**src/rtl/svc_rv_regfile.sv**
```systemverilog
// svc_rv_regfile: RISC-V integer register file with two registered read ports and one WB write port.
// Define SVC_RV_REGFILE_SB_EN to build the scoreboard that tracks long-latency destinations.
module svc_rv_regfile #(
    parameter int XLEN = 32,
    parameter int NREGS = 32,
    localparam int AW = $clog2(NREGS)
) (
    input  logic            clk,
    input  logic            rst,
    input  logic [AW-1:0]   rs1_addr,
    input  logic [AW-1:0]   rs2_addr,
    input  logic            rd_en,
    output logic [XLEN-1:0] rs1_data,
    output logic [XLEN-1:0] rs2_data,
    input  logic            reg_write_wb,
    input  logic [AW-1:0]   rd_wb,
    input  logic [XLEN-1:0] rd_data_wb,
    input  logic            issue_en,
    input  logic [AW-1:0]   issue_rd,
    input  logic            sb_flush,
    output logic            rs1_busy,
    output logic            rs2_busy
);

    logic [XLEN-1:0] regs [NREGS];
    logic [AW-1:0]   rs1_q;
    logic [AW-1:0]   rs2_q;
    logic [XLEN-1:0] rs1_next;
    logic [XLEN-1:0] rs2_next;
    logic            wr_en;

    assign wr_en = reg_write_wb && (rd_wb != '0);

    // wr_en already excludes x0, so a hold-path hit implies a nonzero latched address
    always_comb begin
        rs1_next = rs1_data;
        if (rd_en) begin
            if (rs1_addr == '0) begin
                rs1_next = '0;
            end else if (wr_en && rd_wb == rs1_addr) begin
                rs1_next = rd_data_wb;
            end else begin
                rs1_next = regs[rs1_addr];
            end
        end else if (wr_en && rd_wb == rs1_q) begin
            rs1_next = rd_data_wb;
        end
    end

    always_comb begin
        rs2_next = rs2_data;
        if (rd_en) begin
            if (rs2_addr == '0) begin
                rs2_next = '0;
            end else if (wr_en && rd_wb == rs2_addr) begin
                rs2_next = rd_data_wb;
            end else begin
                rs2_next = regs[rs2_addr];
            end
        end else if (wr_en && rd_wb == rs2_q) begin
            rs2_next = rd_data_wb;
        end
    end

    always_ff @(posedge clk or posedge rst) begin
        if (rst) begin
            for (int i = 0; i < NREGS; i++) begin
                regs[i] <= '0;
            end
            rs1_data <= '0;
            rs2_data <= '0;
            rs1_q    <= '0;
            rs2_q    <= '0;
        end else begin
            if (wr_en) begin
                regs[rd_wb] <= rd_data_wb;
            end
            rs1_data <= rs1_next;
            rs2_data <= rs2_next;
            if (rd_en) begin
                rs1_q <= rs1_addr;
                rs2_q <= rs2_addr;
            end
        end
    end

`ifdef SVC_RV_REGFILE_SB_EN
    logic [NREGS-1:0] busy;

    // Later assignments win: a new issue beats a WB clear, and x0 is forced idle
    always_ff @(posedge clk or posedge rst) begin
        if (rst) begin
            busy <= '0;
        end else if (sb_flush) begin
            busy <= '0;
        end else begin
            if (reg_write_wb) begin
                busy[rd_wb] <= 1'b0;
            end
            if (issue_en) begin
                busy[issue_rd] <= 1'b1;
            end
            busy[0] <= 1'b0;
        end
    end

    assign rs1_busy = busy[rs1_addr];
    assign rs2_busy = busy[rs2_addr];
`else
    logic sb_unused;

    assign sb_unused = ^{issue_en, issue_rd, sb_flush};
    assign rs1_busy  = 1'b0;
    assign rs2_busy  = 1'b0;
`endif

endmodule

```
**config.mk**
```make
export PLATFORM = ihp-sg13g2
export DESIGN_NAME = svc_rv_regfile
export DESIGN_NICKNAME = d
export VERILOG_FILES = /design/src/rtl/svc_rv_regfile.sv
export SDC_FILE = /design/constraint.sdc
export NUM_CORES = 2
export LEC_CHECK = 0
export BUFFER_PORTS_ARGS = -buffer_cell sg13g2_buf_2
export CAP_MARGIN = 25
export CORE_ASPECT_RATIO = 1.5
export CORE_MARGIN = 20
export CORE_UTILIZATION = 62
export DETAILED_ROUTE_END_ITERATION = 6
export GPL_TIMING_DRIVEN = 0
export PLACE_DENSITY_LB_ADDON = 0.08
export SLEW_MARGIN = 10
export SYNTH_ARGS = -nofsm -noshare
export SYNTH_HDL_FRONTEND = slang
export SYNTH_SLANG_ARGS = --single-unit
```
**constraint.sdc**
```tcl
create_clock -name clk -period 21.8 [get_ports clk]
set_input_delay 1.09 -clock clk [delete_from_list [all_inputs] [get_ports clk]]
set_output_delay 1.09 -clock clk [all_outputs]
set_load 0.01 [all_outputs]
```
Word level (Yosys, flattened, before mapping)
Index checks and enable logic that the tools add are counted.
Widths: inputs -> output; s select.
{"block": "totals", "in_bits": 58, "register_bits": 1098}
{"block": "classes", "bitwise": 3, "magnitude_cmp": 4, "n_mux": 17, "n_eq_ne": 4, "n_reduce_logical": 11}
{"op": "$bwmux 1024", "n": 1}
{"op": "$mux 32", "n": 13}
{"op": "$bmux 32 s5", "n": 2}
{"op": "$demux 32 s5", "n": 1}
{"op": "$eq 5x5->1", "n": 4}
{"op": "$ge 6x6->1 const B", "n": 3}
{"op": "$not 5->6", "n": 3}
{"op": "$logic_not 5->1", "n": 2}
{"op": "$logic_and 1x1->1", "n": 6}
{"op": "$lt 6x1->1 const B", "n": 1}
{"op": "$reduce_bool 5->1", "n": 1}
{"op": "$reduce_bool 2->1", "n": 2}

Depth between registers and ports, before layout
{"block": "depth", "depth_word": 7, "ltp_mapped": 10, "mapped_depth_nobuf": 6}

Least setup slack after synthesis
Ideal clock, no wire load.
{"block": "synth_timing", "path_kind": "input to register", "start": "input rs2_addr[2]", "end": "register rs2_data[10]", "setup_time_ns": 0.122, "stages": 8, "slack_ns": 19.544, "t_arrival_ns": 2.134, "required_ns": 21.678, "cell_sequence": "buf_2 -> buf_8 -> buf_8 -> buf_4 -> mux4_1 -> mux4_1 -> a221oi_1 -> o21ai_1"}
{"block": "synth_between", "elab_chain_cells": 7}
{"item": "from (decl)", "line_no": "11", "rtl": "input logic [AW-1:0] rs2_addr,"}
{"item": "$not 5->6 (implied by the code)", "line_no": "58", "rtl": "rs2_next = regs[rs2_addr];"}
{"item": "$bmux 32 s5", "line_no": "58"}
{"item": "$mux 32 (implied by the code) (2 in a row)", "line_no": "58"}
{"item": "$mux 32", "line_no": "55", "rtl": "end else if (wr_en && rd_wb == rs2_addr) begin"}
{"item": "$mux 32 (*)", "line_no": "53", "rtl": "if (rs2_addr == '0) begin"}
{"item": "$mux 32 (*)", "line_no": "52", "rtl": "if (rd_en) begin"}
{"item": "to (signal assigned)", "line_no": "79", "rtl": "rs2_data <= rs2_next;"}
{"item": "to (decl)", "line_no": "14", "rtl": "output logic [XLEN-1:0] rs2_data,"}
Mark *: on every way between the ends. The rest lies on a longest branch, timed or not. The select of a mux whose other input is x is not followed.
A chain may end at the register's enable or synchronous reset.

Worst setup path in the final report
{"block": "layout_timing", "start": "input rs1_addr[1]", "end": "register rs1_data[12]"}
{"block": "layout_between", "elab_chain_cells": 7}
{"item": "from (decl)", "line_no": "10", "rtl": "input logic [AW-1:0] rs1_addr,"}
{"item": "$not 5->6 (implied by the code)", "line_no": "43", "rtl": "rs1_next = regs[rs1_addr];"}
{"item": "$bmux 32 s5", "line_no": "43"}
{"item": "$mux 32 (implied by the code) (2 in a row)", "line_no": "43"}
{"item": "$mux 32", "line_no": "40", "rtl": "end else if (wr_en && rd_wb == rs1_addr) begin"}
{"item": "$mux 32 (*)", "line_no": "38", "rtl": "if (rs1_addr == '0) begin"}
{"item": "$mux 32 (*)", "line_no": "37", "rtl": "if (rd_en) begin"}
{"item": "to (signal assigned)", "line_no": "78", "rtl": "rs1_data <= rs1_next;"}
{"item": "to (decl)", "line_no": "13", "rtl": "output logic [XLEN-1:0] rs1_data,"}
Marked as above.

==> results_dict.tcl <==
set metrics [dict create \
    critPathCaptureType "flop" \
    rsz0062_at_grt "false" \
    drt_iter0_drc 6894 \
    critPathLaunch "rs1_addr[1]" \
    yosysWarnings 1 \
    cts_sinks 1066 \
    portBuffers 65 \
    num_rows 132 \
    initial_core_util_pct 62.9 \
    area_growth_pct 12.9 \
    clk_pin_slew_ns 0.03 \
    synth_comb_area_leader "multiplexers" \
    die_w_microns 377 \
    regToRegStartpoint "rs1_q[0]" \
    pre_cts_ws_ns 16.70 \
    internal_power_w 0.00487 \
    vias 47175 \
    gr-usage-all-layers_pct 24.4 \
    crit_path_start_kind "input port" \
    worstPathCellList "buf_4 > buf_8 > buf_1 > buf_4 > buf_1 > buf_4 > buf_1 > buf_4 > buf_1 > o21ai_1 > a221oi_1 > o21ai_1" \
    cp-endpoint "rs1_data[12]" \
    syn_area_per_cell_sq_um 25.4 \
    vias_per_cell 9.42 \
    ys_seq_area_share_pct 49.6 \
    dieHeight_microns 545 \
    grt_pass1_vias 43556 \
    crit_type "input port to flop" \
    grt_antenna_before_repair 2 \
    post_drt_wl_per_cell_microns 79.3 \
    yosysUniqueCellTypes 38 \
    r2r_slack_ns 20.13 \
    finalHoldViolCount 0 \
    synth-simple-area-share_pct 3.92 \
    path_depth 12 \
    finish.utilization_pct 70.9 \
    drv_fanout 2 \
    dr_wl_metal3_microns 151000 \
    synth_seq_cells 1066 \
    layout_min_cycle_time_ns 4.89 \
    cp_top_family "buffers and inverters" \
    core_sq_um 168000 \
    die-area_sq_um 205000 \
    crit_slowest_cell "buf_1" \
    skew_ns 0.0188 \
    grt_pass1_wl_microns 507000 \
    fin_nets 5057 \
    muxShareOfSynthArea_pct 35.7 \
    run_status "complete, but fails checks" \
    finalInstanceArea_sq_um 119000 \
    fmax_mhz 204 \
    drt-total-wl_microns 397000 \
    synth_top_area_share_pct 49.6 \
    power_w 0.00618 \
    grt_max_degree 17 \
    n_tap_cell 0 \
    tightest_slew_ns 0.943 \
    clock_latency_ns 0.43 \
    synth_xor_area_share_pct 0.276 \
    metal2_length_microns 152000 \
    setup_viol 0 \
    worst-path-buf-inv 9 \
    hpwl_microns 319000 \
    switchingPower_w 0.00131 \
    slew_headroom_pct 62.4 \
    drc 0 \
    layout_common_cells "mux2_1 (1145), dfrbpq_1 (1066), buf_1 (754)" \
    pin_count 124 \
    synth_compound_area_share_pct 4.70 \
    r2r_cells 9 \
    synthTopCellsByArea "dfrbpq_1 (50%), mux2_1 (20%), mux4_1 (16%)" \
    cts_hold_buf 0 \
    mappedNetlistArea_sq_um 105000 \
    metal4_length_microns 87500 \
    syn_inst 4150 \
    clockPowerShare_pct 31.0 \
    slowest_delay_ns 0.64 \
    place_area_sq_um 110000 \
    drtPass1Iterations 6 \
    detail-route-antenna-nets 0 \
    layout-drive-gt1-share_pct 12.6 \
    fin_crit_sh_pct 22.4 \
    power_density_nw_per_um2 52.0 \
    cts_resized 0 \
    synth_top_flop_cell "dfrbpq_1" \
    overflow 0 \
    holdCritPathClass "flop to flop" \
    swShare_pct 21.2 \
    cts_tree "done" \
    numCtsBuffers 183 \
    cp.arrival_ns 5.18 \
    postCtsSetupBuffers 0 \
    cp.required_ns 22.09 \
    gp_congestion 0.735 \
    cts_root_buf "buf_16" \
    worstReg2RegEnd "rs1_data[14]" \
    synth_top_area_cell "dfrbpq_1" \
    power.leakage_nw 4030 \
    drv_slew 0 \
    htreeDepth 5 \
    cap_violations 0 \
    final_common_cell "mux2_1" \
    clk_path_buf_depth 4 \
    violations "max-fanout violations" \
    worst_slack_ns 16.91 \
    critPathMaxFanout 8 \
    seqPwrFrac_pct 54.2 \
    pwr-share-comb_pct 14.8 \
    peakVddDrop_mv 1.18 \
]
[synthesized netlist by cell type, types with 20 or more instances]
| master | n |
|---|---|
| mux2_1 | 1145 |
| dfrbpq_1 | 1066 |
| mux4_1 | 441 |
| buf_2 | 186 |
| o21ai_1 | 174 |
| buf_1 | 156 |
| buf_4 | 121 |
| nand2_1 | 114 |
| a22oi_1 | 111 |
| a221oi_1 | 100 |
| nor2_1 | 95 |
| nand2b_1 | 58 |
| buf_8 | 55 |
| a21oi_1 | 49 |
| nor3_1 | 43 |
| nand3_1 | 37 |
| nor4_1 | 33 |
| inv_1 | 24 |
| nor2b_1 | 22 |
| a21o_1 | 20 |
[worst reg2reg max path: stages, from the launching register on]
cell and delay [ns]:
dfrbpq_1 0.18, xnor2_1 0.11, nand2_1 0.07, nor3_1 0.06, buf_4 0.10, nor2_2 0.22, buf_8 0.16, buf_1 0.37
a22oi_1 0.17, o21ai_1 0.08
[worst min path at each step]
stage                         start         to  slack [ns]  cells past startpoint
after floorplan           regs[362]  regs[362]        0.27                      2
after global placement    regs[914]  regs[914]        0.28                      2
after detailed placement  regs[906]  regs[906]        0.29                      2
after CTS                 regs[906]  regs[906]        0.29                      2
after global routing      regs[358]  regs[358]        0.31                      2
final                     regs[906]  regs[906]        0.30                      2
[per-layer routing]
metal	GRT usage, %	up-vias	part of all wire [%]
Metal1	-	18819	-
Metal2	50.8	23286	38
Metal3	33.5	4476	38
Metal4	16.0	594	22
Metal5	0.678	-	1.7
[power groups by stage]
stage | Combinational (W) | Clock, W | Sequential (W)
final | 0.000915 | 0.00192 | 0.00335
after global routing | 0.000938 | 0.00196 | 0.00337
after CTS | 0.000886 | 0.00189 | 0.00333
after detailed placement | 0.000880 | 0 | 0.00335
after global placement | 0.000821 | 0 | 0.00361
after floorplan | 0.000569 | 0 | 0.00347
[through the flow]
| step | cells | hold WS [ns] | TNS, ns |
|---|---|---|---|
| 6_report | 5006 | 0.301 | 0 |
| 5_1_grt | 5004 | 0.312 | 0 |
| 4_1_cts | 5004 | 0.295 | 0 |
| 3_5_place_dp | 4814 | 0.288 | 0 |
| 3_3_place_gp | 4216 | 0.281 | -4320.17 |
| 2_1_floorplan | 4151 | 0.272 | 0 |
[layout make-up]
type,count,area (sq um)
fillers,6762,48700
clock buffers,190,8620
inverters,25,138
flip-flops and latches,1066,52200
diodes,2,10.9
tie cells,2,14.5
repair buffers,663,4930
plain buffers,522,6050
multi-input cells,2536,47000
[flip-flops by register name, indices dropped and copies added (netlist names)]
signal	cells
rs2_data	32
rs2_q	5
rs1_q	5
regs	992
rs1_data	32
[kinds of logic after synthesis]
family / after synthesis
simple gates: 475
other cells: 1
buf+inv: 547
xor+xnor: 20
flops: 1066
compound gates: 455
mux: 1586
No activity file was read; power rests on OpenSTA's default activity.
